**src/rtl/alu_muldiv_seq.sv**
```systemverilog
// Sequential MUL (shift-add) / unsigned DIV (restoring) iterating the shared ALU; ALU_MULDIV_SEQ_EARLY_EXIT_EN lets MUL stop once the multiplier is exhausted.
// Latency accept->resp_valid W+1 cycles (early-exit MUL: iterations+1), DIV by zero 1 cycle.
// Backpressure: result held in DONE until resp_ready; req_ready only in IDLE, one op in flight.
module alu_muldiv_seq #(
  parameter int W     = 16,
  parameter int CNT_W = 4
) (
  input  logic             clk,
  input  logic             rst,
  input  logic             req_valid,
  output logic             req_ready,
  input  logic             req_op,
  input  logic [W-1:0]     req_a,
  input  logic [W-1:0]     req_b,
  output logic             resp_valid,
  input  logic             resp_ready,
  output logic [W-1:0]     resp_data,
  output logic [W-1:0]     resp_rem,
  output logic             resp_zero,
  output logic             resp_div0,
  output logic             alu_own,
  output logic [W-1:0]     alu_a,
  output logic [W-1:0]     alu_b,
  output logic [3:0]       alu_mode,
  output logic             alu_carry,
  input  logic [W-1:0]     alu_out,
  input  logic [4:0]       alu_flags
);

  typedef enum logic [1:0] {S_IDLE, S_RUN, S_DONE} state_t;

  state_t           state;
  logic             op;
  logic [CNT_W-1:0] cnt;
  logic [W-1:0]     mcand;   // multiplicand, or divisor for DIV
  logic [W-1:0]     mplr;
  logic [W-1:0]     rem_r;
  logic [W-1:0]     quo;

  logic [W-1:0]     mcand_nxt, mplr_nxt, rem_nxt, quo_nxt;
  logic             take, last;

  assign req_ready = (state == S_IDLE);
  assign alu_carry = 1'b0;

  // alu_a already holds the shifted partial remainder rs; rem_r[W-1] is the bit shifted out of it.
  always_comb begin
    mcand_nxt = mcand << 1;
    mplr_nxt  = mplr >> 1;
    take      = rem_r[W-1] | ~alu_flags[1];
    rem_nxt   = take ? alu_out : alu_a;
    quo_nxt   = {quo[W-2:0], take};
    last      = (cnt == CNT_W'(W-1));
`ifdef ALU_MULDIV_SEQ_EARLY_EXIT_EN
    if (!op && (mplr_nxt == '0)) last = 1'b1;
`endif
  end

  always_ff @(posedge clk) begin
    if (rst) begin
      state      <= S_IDLE;
      op         <= 1'b0;
      cnt        <= '0;
      mcand      <= '0;
      mplr       <= '0;
      rem_r      <= '0;
      quo        <= '0;
      resp_valid <= 1'b0;
      resp_data  <= '0;
      resp_rem   <= '0;
      resp_zero  <= 1'b0;
      resp_div0  <= 1'b0;
      alu_own    <= 1'b0;
      alu_a      <= '0;
      alu_b      <= '0;
      alu_mode   <= 4'b0000;
    end else begin
      case (state)
        S_IDLE: begin
          if (req_valid) begin
            op  <= req_op;
            cnt <= '0;
            if (req_op && (req_b == '0)) begin
              state      <= S_DONE;
              resp_valid <= 1'b1;
              resp_data  <= '1;
              resp_rem   <= req_a;
              resp_zero  <= 1'b0;
              resp_div0  <= 1'b1;
            end else begin
              state   <= S_RUN;
              alu_own <= 1'b1;
              mcand   <= req_op ? req_b : req_a;
              mplr    <= req_b;
              rem_r   <= '0;
              quo     <= req_a;
              if (req_op) begin
                alu_a    <= {{(W-1){1'b0}}, req_a[W-1]};
                alu_b    <= req_b;
                alu_mode <= 4'b0001;
              end else begin
                alu_a    <= '0;
                alu_b    <= req_b[0] ? req_a : '0;
                alu_mode <= 4'b0000;
              end
            end
          end
        end
        S_RUN: begin
          cnt <= cnt + 1'b1;
          if (!op) begin
            alu_a <= alu_out;
            mcand <= mcand_nxt;
            mplr  <= mplr_nxt;
            alu_b <= mplr_nxt[0] ? mcand_nxt : '0;
          end else begin
            rem_r <= rem_nxt;
            quo   <= quo_nxt;
            alu_a <= {rem_nxt[W-2:0], quo[W-2]};
          end
          if (last) begin
            state      <= S_DONE;
            alu_own    <= 1'b0;
            alu_a      <= '0;
            alu_b      <= '0;
            alu_mode   <= 4'b0000;
            resp_valid <= 1'b1;
            resp_data  <= op ? quo_nxt : alu_out;
            resp_rem   <= op ? rem_nxt : '0;
            resp_zero  <= ((op ? quo_nxt : alu_out) == '0);
            resp_div0  <= 1'b0;
          end
        end
        S_DONE: begin
          if (resp_ready) begin
            state      <= S_IDLE;
            resp_valid <= 1'b0;
          end
        end
        default: state <= S_IDLE;
      endcase
    end
  end

  logic unused_bits;
  assign unused_bits = ^{alu_flags[4:2], alu_flags[0], quo[W-1]};

endmodule

```
**config.mk**
```make
export PLATFORM = ihp-sg13g2
export DESIGN_NAME = alu_muldiv_seq
export DESIGN_NICKNAME = d
export VERILOG_FILES = /design/src/rtl/alu_muldiv_seq.sv
export SDC_FILE = /design/constraint.sdc
export NUM_CORES = 1
export LEC_CHECK = 0
export BUFFER_PORTS_ARGS = -buffer_cell sg13g2_buf_2
export CELL_PAD_IN_SITES_DETAIL_PLACEMENT = 1
export CELL_PAD_IN_SITES_GLOBAL_PLACEMENT = 1
export CORE_MARGIN = 20
export CORE_UTILIZATION = 48
export DETAILED_ROUTE_END_ITERATION = 16
export GPL_TIMING_DRIVEN = 1
export PLACE_DENSITY = 0.95
export SETUP_SLACK_MARGIN = 0.05
export SYNTH_ARGS = -nofsm -noshare
export SYNTH_HDL_FRONTEND = slang
export SYNTH_SLANG_ARGS = --single-unit
```
**constraint.sdc**
```tcl
create_clock -name clk -period 2.3 [get_ports clk]
set_input_delay 0.46 -clock clk [delete_from_list [all_inputs] [get_ports clk]]
set_output_delay 0.46 -clock clk [all_outputs]
set_load 0.02 [all_outputs]
```
# Yosys cells after proc, flatten, opt, wreduce, memory -nomap -nowiden
# Index checks and enable logic that the tools add are counted.
word_totals:
  input_bits: 58
  regBits: 141
  word_cells: 114
  output_inout_bits: 74
op_classes:
  addsub: 1
  n_reduce_logical: 16
  bitwise: 2
  n_eq_ne: 11
  mux: 68
ops:
  columns: ["operator", "count"]
  rows:
  - ["$mux W16", 26]
  - ["$pmux W16 S2", 6]
  - ["$mux W15", 7]
  - ["$pmux W15 S2", 2]
  - ["$logic_not A16 Y1", 2]
  - ["$reduce_and A4 Y1", 5]
  - ["$mux W4", 4]
  - ["$pmux W4 S2", 2]
  - ["$mux W1", 12]
  - ["$ne A2 B2 Y1 const B", 6]
  - ["$mux W2", 4]
  - ["$pmux W1 S2", 3]
  - ["$pmux W2 S3", 1]
  - ["$reduce_and A3 Y1", 2]
  - ["$reduce_and A5 Y1", 1]
  - ["$add A4 B1 Y4 const B", 1]
  - ["$eq A4 B4 Y1 const B", 1]
  - ["$reduce_and A2 Y1", 2]
  - ["$ne A3 B3 Y1 const B", 1]
  - ["$pmux W1 S3", 1]
  - ["$reduce_bool A3 Y1", 1]
  - ["$eq A2 B1 Y1 const B", 1]
  - ["$eq A2 B2 Y1 const B", 1]
  - ["$logic_not A2 Y1", 1]
  - ["5 further kinds", 5]

# Depth between registers and ports, before layout
# Gate-level depths: netlist (run 1).
logic_depth:
  word_depth: 6
  mapped_depth: 10
  ltp_nobuf: 6

# Worst setup path before layout (run 1)
# Ideal clock, no wire load.
synth_path:
  kind: "input to register"
  startpoint: "input req_b[1]"
  endpoint: "register resp_data[15]"
  path_stages: 8
  path_buffers: 3
  t_arrival_ps: 1429
  path_slack_ps: 732
  setup_ps: 138
  t_required_ps: 2162
  cell_sequence: "nor4_1 and4_1 buf_2 nand2b_1 buf_1 nand2_2 buf_4 a221oi_1"
synth_via:
  elab_chain_len: 4
synth_rtl:
  columns: ["item", "line_no", "text"]
  rows:
  - ["start: declaration", "14", "input logic [W-1:0] req_b,"]
  - ["$logic_not A16 Y1", "83", "if (req_op && (req_b == '0)) begin"]
  - ["$logic_and A1 B1 Y1", "83", null]
  - ["$ne A2 B1 Y1 (no line)", null, null]
  - ["$reduce_and A4 Y1 (no line)", null, null]
  - ["end signal: assignment", "128", "resp_data <= op ? quo_nxt : alu_out;"]
  - ["end: declaration", "17", "output logic [W-1:0] resp_data,"]
# Every way passes these cells.
# A chain may end at the register's enable or synchronous reset.

# Worst setup path after layout (run 1)
layout_path:
  startpoint: "register state[0]"
  endpoint: "register mcand[9]"
layout_via:
  elab_chain_len: 3
  elab_cells_between_ends: 8
layout_rtl:
  columns: ["item", "line_no", "text"]
  rows:
  - ["start: declaration", "32", "state_t state;"]
  - ["start signal: assignment", "61", "state <= S_IDLE;"]
  - ["start signal: assignment", "84", "state <= S_DONE;"]
  - ["start signal: assignment", "91", "state <= S_RUN;"]
  - ["$eq A2 B1 Y1 / $logic_not A2 Y1 (equally long branches)", "78", "case (state)"]
  - ["$ne A2 B2 Y1 (no line) / $reduce_bool A2 Y1 (equally long branches)", null, null]
  - ["$reduce_and A4 Y1 (no line)", null, null]
  - ["end signal: assignment", "93", "mcand <= req_op ? req_b : req_a;"]
  - ["end signal: assignment", "113", "mcand <= mcand_nxt;"]
  - ["end: declaration", "35", "logic [W-1:0] mcand;"]
# Several ways; a longest one is shown, not always the timed one.

==> results of run 1 <==
-- Yosys cell counts --
cell      number
buf_2         16
nor3_1        63
nand2_2        1
tielo          1
and4_1         2
a21oi_1       87
buf_4          2
nand2b_1      27
nand2_1       79
nand4_1        3
a221oi_1      20
dfrbpq_1     122
nand3_1        5
or4_1          1
or3_1          1
a21o_1        25
and3_1        10
buf_1         60
o21ai_1       36
nand3b_1       1
or2_1          6
buf_8          1
nor3_2         1
a22oi_1       39
mux2_1        42
nor4_1        11
and2_1        31
inv_1         50
tiehi          1
nor2b_1        6
nor4_2         2
nor2_1        84
-- state kept, by name, summed over array words and instances, names as in the netlist, 2 cells and up --
| name | flops |
|---|---|
| alu_a | 16 |
| alu_b | 16 |
| resp_data | 16 |
| resp_rem | 16 |
| mcand | 15 |
| mplr | 15 |
| quo | 15 |
| cnt | 4 |
| state | 2 |
-- logic make-up after synthesis --
| group | share of synthesized area [%] |
|---|---|
| and+or+nand+nor | 22.5 |
| AOI/OAI and AO/OA | 17.0 |
| other | 0.115 |
| DFF | 47.2 |
| muxes | 6.02 |
| buffers and inverters | 7.15 |
-- metrics by stage --
step	util, %	hold slack (ns)	power [W]
2_1_floorplan	-	0.273	0.00385
3_3_place_gp	57.3	0.276	0.00415
3_5_place_dp	57.3	0.284	0.00420
4_1_cts	63.3	0.245	0.00718
5_1_grt	63.3	0.209	0.00743
6_report	63.3	0.252	0.00721
-- final cells by class --
| class | count | area (um2) |
|---|---|---|
| multi-input combinational | 583 | 5760 |
| fill | 1780 | 9460 |
| clock buffer | 49 | 1500 |
| clock inverter | 6 | 32.7 |
| sequential | 122 | 5980 |
| timing repair buffer | 221 | 1830 |
| tie | 126 | 914 |
| inverter | 50 | 272 |
-- worst max-delay path, stage by stage, from the launching register on --
cell,delay [ns]
dfrbpq_1,0.26
nor2b_1,0.42
buf_1,0.22
buf_1,0.20
buf_1,0.21
buf_1,0.21
nand2_1,0.10
o21ai_1,0.05
nand2_1,0.08
a21oi_1,0.09
-- layer usage --
| metal | part of all wire, % | wire [um] | global-route usage [%] |
|---|---|---|---|
| Metal2 | 51 | 20600 | 34.0 |
| Metal3 | 40 | 16200 | 18.3 |
| Metal4 | 8.3 | 3320 | 1.41 |
| Metal5 | 0.097 | 39 | 0 |
-- worst max path at each step --
stage,from,end,slack [ns],depth (start not counted)
global route,state[0]$_SDFFE_PP0P_,mcand[9]$_SDFFE_PP0P_,0.14,9
finish,state[0]$_SDFFE_PP0P_,mcand[9]$_SDFFE_PP0P_,0.31,9
global placement,req_b[1],mcand[5]$_SDFFE_PP0P_,0.46,8
CTS,state[0]$_SDFFE_PP0P_,mcand[9]$_SDFFE_PP0P_,0.37,9
detailed placement,req_b[1],mcand[12]$_SDFFE_PP0P_,0.39,8
floorplan,req_b[1],resp_data[15]$_SDFFE_PP0P_,0.73,8
-- power breakdown --
group / internal (W) / switching, W
sequential: 0.00314 / 0.0000985
clock: 0.00207 / 0.000882
combinational: 0.000367 / 0.000657
==> metrics.md, run 1 <==
| Metric | Value |
|---|---|
| Leak pwr | 547 nW |
| Dpl ws | 0.392 ns |
| Core Region | 25,800 um2 |
| Initial Utilization | 49.2% |
| Critical path class | reg -> reg |
| Row Count | 42 |
| Iter 0 DRT Violations | 608 |
| WL per Instance | 34.7 um |
| DPL Wire Length | 27,300 um |
| Cell count after placement | 1,102 |
| Max cap viols | 0 |
| TNS Setup | 0 ns |
| Hold depth | 2 |
| Most common cell after layout, fill and taps aside | buf_2 |
| Crit share post-route | 86.4% |
| Vias in the first global route | 7,734 |
| Fin crit period | 1.99 ns |
| Distinct cells, synth | 32 |
| Final net count | 1,211 |
| Worst flop-to-flop path startpoint | state[0]$_SDFFE_PP0P_ |
| Failing checks | fanout limit |
| Crit path capture type | flop |
| RR Endpoint | mcand[9]$_SDFFE_PP0P_ |
| Total wire length | 40,200 um |
| Final-report max-slew violation count | 0 |
| Slew @ Worst Pin | 0.550 ns |
| Max-fanout violation count | 1 |
| Commonest cells after routing, fill and taps aside | buf_2 (125), dfrbpq_1 (122), tiehi (122) |
| Remaining DRCs | 0 |
| Reg2reg path depth | 9 |
| Post-CTS setup buffers | 0 |
| Pin count of the biggest net entering global routing | 17 |
| Number of antenna violations at the first check in global routing | 0 |
| Setup violators final | 0 |
| Worst R2R Setup Slack | 0.31 ns |
| Overflow after GRT | 0 |
| Die area | 41,000 um2 |
| Status | finished with violations |
| Synth warn | 1 |
| Post-route setup slack | 0.314 ns |
| Pre-antenna DRT Iters | 7 |
| Worst EP required | 2.53 ns |
| Worst hold start | resp_ready |
| Gate Count Post-Synth | 836 |
| Post-CTS Hold Fix Bufs | 0 |
| Die Y | 202 um |
| Inserted Diodes | 0 |
| Post-DR vias/cell | 6.62 |
| RSZ-0062 raised after global routing | no |
| Num CTS Buffers | 49 |
| Synth area leader | dfrbpq_1 |
| Vias | 7,657 |
| GRT Util Overall | 13.0% |
| Gpl congestion | 0.556 |
| CTS Sinks | 122 |
| Ranking of synthesized cells by area | dfrbpq_1 (47%), a21oi_1 (6.2%), mux2_1 (6.0%) |
| Critical Path AT | 2.22 ns |
| Share of layout cells above drive strength 1 | 15.4% |
| VDD IR max | 6.74 mV |
| Non-Filler Instances | 1,157 |
| Clock Skew | 0.0137 ns |
| Clock transition at path regs | 0.02 ns |
| First-pass GRT wire length | 60,200 um |
| Die width | 202 um |
| Critical Path Start Type | flop |
| PortBufs | 123 |
| Avg Inst Size Synth | 15.1 um2 |
| Synthesized flop and latch total | 122 |
| WHS Endpoint | resp_valid$_SDFFE_PP0P_ |
| Yosys top cell area share | 47.2% |
| Power Dens Cells | 442 nW/um2 |
| Worst-path fanout max | 8 |
| Synth Cell Area | 12,700 um2 |
| DP Area | 14,800 um2 |
| Final hold violation count | 0 |
| Cts repair resizes | 0 |
| CTS tree | built |
| Slew margin rel. | 78.1% |
| Tap cells | 0 |
| H-tree depth | 5 |
| Design Area, Final | 16,300 um2 |
| I/O Pins | 132 |
| CTS max path bufs | 3 |
| Fmax | 503 MHz |
| Antenna Nets Post-Route | 0 |
| Clock Latency Late Sink | 0.38 ns |
| Area Overhead vs Synth | 28.7% |
| Register area share after synthesis | 47.2% |
| Hold Crit Class | in -> reg |
| Root buf cell | buf_8 |
No activity file was read; power rests on OpenSTA's default activity.
==> run 2, diff against run 1 <==
- ABC_AREA: unset -> 1
- CORE_UTILIZATION: 48 -> 47
==> metrics.md, run 2 <==
| Metric | Value |
|---|---|
| Status | finished with violations |
| Failing checks | fanout limit |
| Die area | 43,900 um2 (+7.2%) |
| Post-DR vias/cell | 5.94 (-10%) |
| Clock Latency Late Sink | 0.37 ns (about the same) |
| Gpl congestion | 0.543 (-2.3%) |
| Critical Path AT | 2.07 ns (-0.15 ns) |
| Total wire length | 40,400 um (+0.62%) |
| Number of antenna violations at the first check in global routing | 0 (unchanged) |
| Die Y | 210 um (+3.5%) |
| Ranking of synthesized cells by area | dfrbpq_1 (44%), nand2_1 (12%), nor2_1 (9.7%) |
| Area Overhead vs Synth | 26.5% |
| Final net count | 1,409 (+16%) |
| Vias in the first global route | 8,203 (+6.1%) |
| Gate Count Post-Synth | 1,031 (+23%) |
| Cell count after placement | 1,300 (+18%) |
| Register area share after synthesis | 44.2% (-3.0 points) |
| Crit share post-route | 79.2% (-7.2 points) |
| CTS max path bufs | 3 (unchanged) |
| WL per Instance | 29.8 um (-14%) |
| Worst EP required | 2.55 ns (+0.02 ns) |
| DPL Wire Length | 29,600 um (+8.5%) |
| Pre-antenna DRT Iters | 5 (-2) |
| VDD IR max | 7.39 mV (+9.6%) |
| GRT Util Overall | 12.3% (-0.68 points) |
| Slowest-stage cell, CP | nor2_1 |
| Main combinational cell family by area after synthesis | simple AND/OR/NAND/NOR gates |
| Reg2reg path depth | 11 (+2) |
| CTS tree | built |
| Remaining DRCs | 0 (unchanged) |
| First-pass GRT wire length | 61,300 um (+1.9%) |
| I/O Pins | 132 (unchanged) |
| CP max stage delay | 0.33 ns (-0.09 ns) |
| Synth Cell Area | 13,500 um2 (+6.7%) |
| Post-synthesis mux area share | 0% (-6.0 points) |
| Routed wl Metal3 | 17,300 um (+6.5%) |
| Critical path class | reg -> reg |
| Worst R2R Setup Slack | 0.48 ns (+0.17 ns) |
| Clock Skew | 0.00942 ns (-0.00427 ns) |
| Crit path capture type | flop |
| Initial Utilization | 48.1% (-1.1 points) |
| Cts repair resizes | 0 (unchanged) |
| TNS Setup | 0 ns (unchanged) |
| Reg power frac | 41.4% (-3.5 points) |
| Slew @ Worst Pin | 0.405 ns (-0.145 ns) |
| Psw | 0.00270 W (+65%) |
| CP Cell Sequence | inv_1 > nor2_1 > buf_1 > buf_1 > nor2_1 > nand2_1 > nand2_1 > nor2b_1 > nand4_1 > nand2_1 > nor2_1 |
| Worst flop-to-flop path startpoint | state[0]$_SDFFE_PP0P_ |
| Critical Path Start Type | flop |
| RR Endpoint | mcand[9]$_SDFFE_PP0P_ |
| H-tree depth | 5 (unchanged) |
| Post-CTS setup buffers | 0 (unchanged) |
| Synthesized flop and latch total | 122 (unchanged) |
| Root buf cell | buf_8 |
| Row Count | 44 (+4.8%) |
| P_int | 0.00663 W (+19%) |
| Metal2 wire length | 20,700 um (+0.80%) |
| Distinct cells, synth | 27 (-16%) |
| Clock transition at path regs | 0.03 ns (about the same) |
| Overflow after GRT | 0 (unchanged) |
| Setup violators final | 0 (unchanged) |
| Top delay family on crit path | simple AND/OR/NAND/NOR gates |
| Max cap viols | 0 (unchanged) |
| Worst-path fanout max | 8 (unchanged) |
| Iter 0 DRT Violations | 690 (+13%) |
| Max-fanout violation count | 1 (unchanged) |
| Power Dens Cells | 546 nW/um2 (+23%) |
| Fmax | 549 MHz (+9.1%) |
| Hold Crit Class | in -> reg |
| XOR/XNOR Fraction of Synth Area | 0% (unchanged) |
| Dpl ws | 0.284 ns (-0.108 ns) |
| Num CTS Buffers | 49 (unchanged) |
| Inserted Diodes | 0 (unchanged) |
| Synth area leader | dfrbpq_1 |
| Simple-gate share of the synthesized area | 37.6% (+15 points) |
| Critical path depth | 11 (+2) |
| Most frequent cell after synthesis | nand2_1 |
| Leak pwr | 624 nW (+14%) |
| RSZ-0062 raised after global routing | no |
| Final hold violation count | 0 (unchanged) |
| Vias | 8,053 (+5.2%) |
| Synth warn | 1 (unchanged) |
| CTS Sinks | 122 (unchanged) |
| PortBufs | 123 (unchanged) |
| Slew margin rel. | 83.9% (+5.8 points) |
| Die width | 210 um (+3.5%) |
| Switching Fraction | 28.9% (+6.2 points) |
| Avg Inst Size Synth | 13.1 um2 (-13%) |
| Post-CTS Hold Fix Bufs | 0 (unchanged) |
| Share of layout cells above drive strength 1 | 15.4% (-0.034 points) |
| Fin crit period | 1.82 ns (-0.165 ns) |
| CP startpoint | state[0]$_SDFFE_PP0P_ |
| Commonest cells after routing, fill and taps aside | nand2_1 (221), nor2_1 (180), buf_2 (125) |
| Final-report max-slew violation count | 0 (unchanged) |
| Compound-cell area share of the yosys netlist | 9.56% (-7.4 points) |
| Post-route setup slack | 0.479 ns (+0.165 ns) |
| Commonest cells in the netlist | nand2_1 (221), nor2_1 (180), dfrbpq_1 (122) |
| Metal4 wire length | 2300 um (-31%) |
| Yosys top cell area share | 44.2% (-3.0 points) |
| Clock power frac | 31.5% (-9.4 points) |
| CP Capture Point | mcand[9]$_SDFFE_PP0P_ |
| Tap cells | 0 (unchanged) |
| Most common cell after layout, fill and taps aside | nand2_1 |
| Core Region | 28,100 um2 (+9.1%) |
| Gate power share | 27.1% (+13 points) |
| Non-Filler Instances | 1,355 (+17%) |
| Antenna Nets Post-Route | 0 (unchanged) |
| Dominant synthesized flop cell | dfrbpq_1 |
| Pin count of the biggest net entering global routing | 17 (unchanged) |
| CP bufs+invs | 3 (-1) |
-- run 2: cell count changes in the layout (fill, tap and decap cells not counted), moves of 20 or more --
cell / change
a221oi_1: -20
a22oi_1: -37
and2_1: -27
inv_1: +22
mux2_1: -42
nand2_1: +142
nand3_1: +27
nand4_1: +38
nor2_1: +96
nor2b_1: +33
nor2b_2: +20
nor3_1: -29
-- run 2: worst min path at each step --
| stage | startpoint | endpoint | cells after the start |
|---|---|---|---|
| after floorplan | mplr[12]$_SDFFE_PP0P_ | mplr[12]$_SDFFE_PP0P_ | 2 |
| after global placement | resp_data[0]$_SDFFE_PP0P_ | resp_data[0]$_SDFFE_PP0P_ | 2 |
| after detailed placement | resp_valid$_SDFFE_PP0P_ | resp_valid$_SDFFE_PP0P_ | 2 |
| after CTS | rst | alu_a[7]$_SDFFE_PP0P_ | 2 |
| after global routing | rst | alu_a[7]$_SDFFE_PP0P_ | 2 |
| final | rst | alu_a[7]$_SDFFE_PP0P_ | 2 |
-- run 2: kinds of logic after synthesis --
group           count (synthesis)
buf+inv                       150
other cells                     2
compound gates                136
flops                         122
simple gates                  621
-- run 2: area by class of cell --
class	count	area, um2
Timing Repair Buffer	221	1890
Multi-Input combinational cell	757	6370
Sequential cell	122	5980
Tie cell	126	914
Clock inverter	6	32.7
Fill cell	2073	11000
Clock buffer	49	1500
Inverter	74	410
-- run 2: power by group through the flow --
| stage | Clock, W | Sequential [W] | Combinational, W |
|---|---|---|---|
| after floorplan | 0 | 0.00399 | 0.00149 |
| after global placement | 0 | 0.00385 | 0.00233 |
| after detailed placement | 0 | 0.00388 | 0.00242 |
| after CTS | 0.00294 | 0.00387 | 0.00251 |
| after global routing | 0.00306 | 0.00391 | 0.00277 |
| final | 0.00294 | 0.00387 | 0.00253 |
-- run 2: worst reg2reg max path, delay by kind of cell (launching register included) --
family                 cells  stage delay [ns]
DFF                        1             0.23
and+or+nand+nor            8             0.98
buffers and inverters      3             0.50
-- run 2: through the flow --
stage / utilization [%] / area (um2) / power (W) / hold WS, ns
finish: 60.8 / 17100 / 0.00934 / 0.266
global route: 60.8 / 17100 / 0.00974 / 0.251
CTS: 60.8 / 17100 / 0.00932 / 0.253
detailed placement: 55.4 / 15600 / 0.00629 / 0.283
global placement: 55.4 / 15600 / 0.00618 / 0.281
floorplan: - / 14400 / 0.00548 / 0.271
-- run 2: layer usage --
layer,share of wire [%],vias up,track usage [%]
Metal3,43,340,18.5
Metal2,51,3807,31.8
Metal1,-,3896,-
Metal5,0.23,-,0
Metal4,5.7,10,0.472
==> run 3, diff against run 2 <==
- CORE_UTILIZATION: 47 -> 40
- PLACE_DENSITY: 0.95 -> 0.91
- clock period: 2.3 -> 1.6 ns (I/O delays scaled with it)
==> metrics.md, run 3 (synthesis gave the netlist of run 2 again) <==
| Metric | Value |
|---|---|
| Cell count after placement | 1,349 (+3.8%) |
| Fmax | 684 MHz (+24%) |
| Fin crit period | 1.46 ns (-0.358 ns) |
| DPL Wire Length | 31,300 um (+5.9%) |
| Row Count | 47 (+6.8%) |
| Crit path capture type | flop |
| Core Region | 32,600 um2 (+16%) |
| Antenna Nets Post-Route | 0 (unchanged) |
| Gpl congestion | 0.530 (-2.4%) |
| RSZ-0062 raised after global routing | yes |
| Post-CTS Hold Fix Bufs | 0 (unchanged) |
| Hold Crit Class | in -> reg |
| Die width | 224 um (+6.8%) |
| CTS max path bufs | 3 (unchanged) |
| Clock Latency Late Sink | 0.37 ns (about the same) |
| Clock transition at path regs | 0.03 ns (about the same) |
| Failing checks | fanout limit |
| Pin count of the biggest net entering global routing | 17 (unchanged) |
| Num CTS Buffers | 49 (unchanged) |
| Non-Filler Instances | 1,409 (+4.0%) |
| Area Overhead vs Synth | 30.8% |
| Final net count | 1,463 (+3.8%) |
| Clock Skew | 0.0104 ns (+0.000932 ns) |
| Design Area, Final | 17,700 um2 (+3.5%) |
| Final-report max-slew violation count | 0 (unchanged) |
| I/O Pins | 132 (unchanged) |
| Die area | 50,100 um2 (+14%) |
| Most common cell after layout, fill and taps aside | nand2_1 |
| Tap cells | 0 (unchanged) |
| Leak pwr | 866 nW (+39%) |
| Max cap viols | 0 (unchanged) |
| Inserted Diodes | 0 (unchanged) |
| Slew margin rel. | 85.7% (+1.8 points) |
| Final hold violation count | 0 (unchanged) |
| Root buf cell | buf_8 |
| P_int | 0.00974 W (+47%) |
| Remaining DRCs | 0 (unchanged) |
| PortBufs | 123 (unchanged) |
| Critical Path AT | 1.71 ns (-0.36 ns) |
| Switching Fraction | 29.1% (+0.14 points) |
| H-tree depth | 5 (unchanged) |
| Max-fanout violation count | 1 (unchanged) |
| Worst R2R Setup Slack | 0.14 ns (-0.34 ns) |
| Number of antenna violations at the first check in global routing | 0 (unchanged) |
| DP Area | 16,100 um2 (+3.4%) |
| CTS tree | built |
| Initial Utilization | 41.5% (-6.6 points) |
| Setup violators final | 0 (unchanged) |
| CTS Sinks | 122 (unchanged) |
| Crit share post-route | 91.4% (+12 points) |
| Clock power frac | 31.0% (-0.5 points) |
| Post-DR vias/cell | 5.90 (-0.79%) |
| WL per Instance | 29.9 um (+0.33%) |
| Gate power share | 28.5% (+1.4 points) |
| Power Dens Cells | 777 nW/um2 (+42%) |
| Die Y | 224 um (+6.8%) |
| Psw | 0.00399 W (+48%) |
| Critical path class | reg -> reg |
| Slew @ Worst Pin | 0.360 ns (-0.0450 ns) |
| Metal4 wire length | 2830 um (+23%) |
| Pre-antenna DRT Iters | 5 (unchanged) |
| Vias in the first global route | 8,328 (+1.5%) |
| Vias | 8,308 (+3.2%) |
| Overflow after GRT | 0 (unchanged) |
| Status | finished with violations |
| Reg power frac | 40.5% (-0.9 points) |
| Highest routed layer | Metal5 |
| Total wire length | 42,200 um (+4.3%) |
| First-pass GRT wire length | 62,500 um (+2.0%) |
| Worst-path fanout max | 8 (unchanged) |
| Critical Path Start Type | flop |
| Metal2 wire length | 22,200 um (+6.8%) |
| Share of layout cells above drive strength 1 | 17.6% (+2.3 points) |
| Iter 0 DRT Violations | 675 (-2.2%) |
| GRT Util Overall | 10.9% (-1.3 points) |
| Commonest cells after routing, fill and taps aside | nand2_1 (220), nor2_1 (179), buf_2 (148) |
| Routed wl Metal3 | 17,100 um (-1.4%) |
| Worst EP required | 1.85 ns (-0.70 ns) |
| VDD IR max | 13.8 mV (+86%) |
## run 3: worst paths after layout
kind	start	end	cells past startpoint
setup / recovery	state[0]$_SDFFE_PP0P_	quo[4]$_SDFFE_PP0P_	11
hold / removal	rst	rem_r[15]$_SDFFE_PP0P_	2
setup reg to reg	state[0]$_SDFFE_PP0P_	quo[4]$_SDFFE_PP0P_	11
hold reg to reg	mplr[14]$_SDFFE_PP0P_	mplr[14]$_SDFFE_PP0P_	2
## run 3: area by class of cell
| cell class | count | area, um2 |
|---|---|---|
| fill | 2427 | 14900 |
| timing repair buffer | 275 | 2460 |
| clock buffer | 49 | 1500 |
| tie | 126 | 914 |
| sequential | 122 | 5980 |
| clock inverter | 6 | 32.7 |
| multi-input combinational | 757 | 6380 |
| inverter | 74 | 412 |
## run 3: power by group through the flow
stage	combinational [W]	clock [W]	sequential, W
4_1_cts	0.00385	0.00426	0.00557
6_report	0.00391	0.00426	0.00556
3_5_place_dp	0.00371	0	0.00558
5_1_grt	0.00426	0.00443	0.00562
3_3_place_gp	0.00356	0	0.00554
2_1_floorplan	0.00215	0	0.00573
## run 3: repair_timing
action                                  CTS  global route
setup buffers                             2             3
pin swaps                                 1             1
endpoints found under the hold margin     0             0
gates resized for setup                   1             7
cloned                                    0             0
endpoints found under the setup margin    3            39
## run 3: per-stage QoR
stage	util [%]	hold WS (ns)	total power, W	setup TNS (ns)	worst slack, ns
global route	54.3	0.129	0.0143	0	0.0193
detailed placement	49.4	0.287	0.00929	-0.404	-0.0424
global placement	49.4	0.278	0.00910	0	0.0121
floorplan	-	0.271	0.00788	0	0.307
finish	54.3	0.165	0.0137	0	0.137
CTS	54.1	0.136	0.0137	0	0.0901
## run 3: critical path, stage by stage (launching register included)
cell and delay, ns:
dfrbpq_1 0.23, inv_1 0.06, nor2_1 0.10, buf_8 0.12, buf_2 0.11, buf_1 0.11, nor2_1 0.09, buf_1 0.11
a21oi_1 0.12, nand4_1 0.15, nand2_1 0.10, nor2_1 0.05
## run 3: per-layer routing
layer	vias to the layer above	global-route usage, %
Metal1	4015	-
Metal2	3879	29.3
Metal3	396	15.7
Metal4	18	0.313
Metal5	-	0
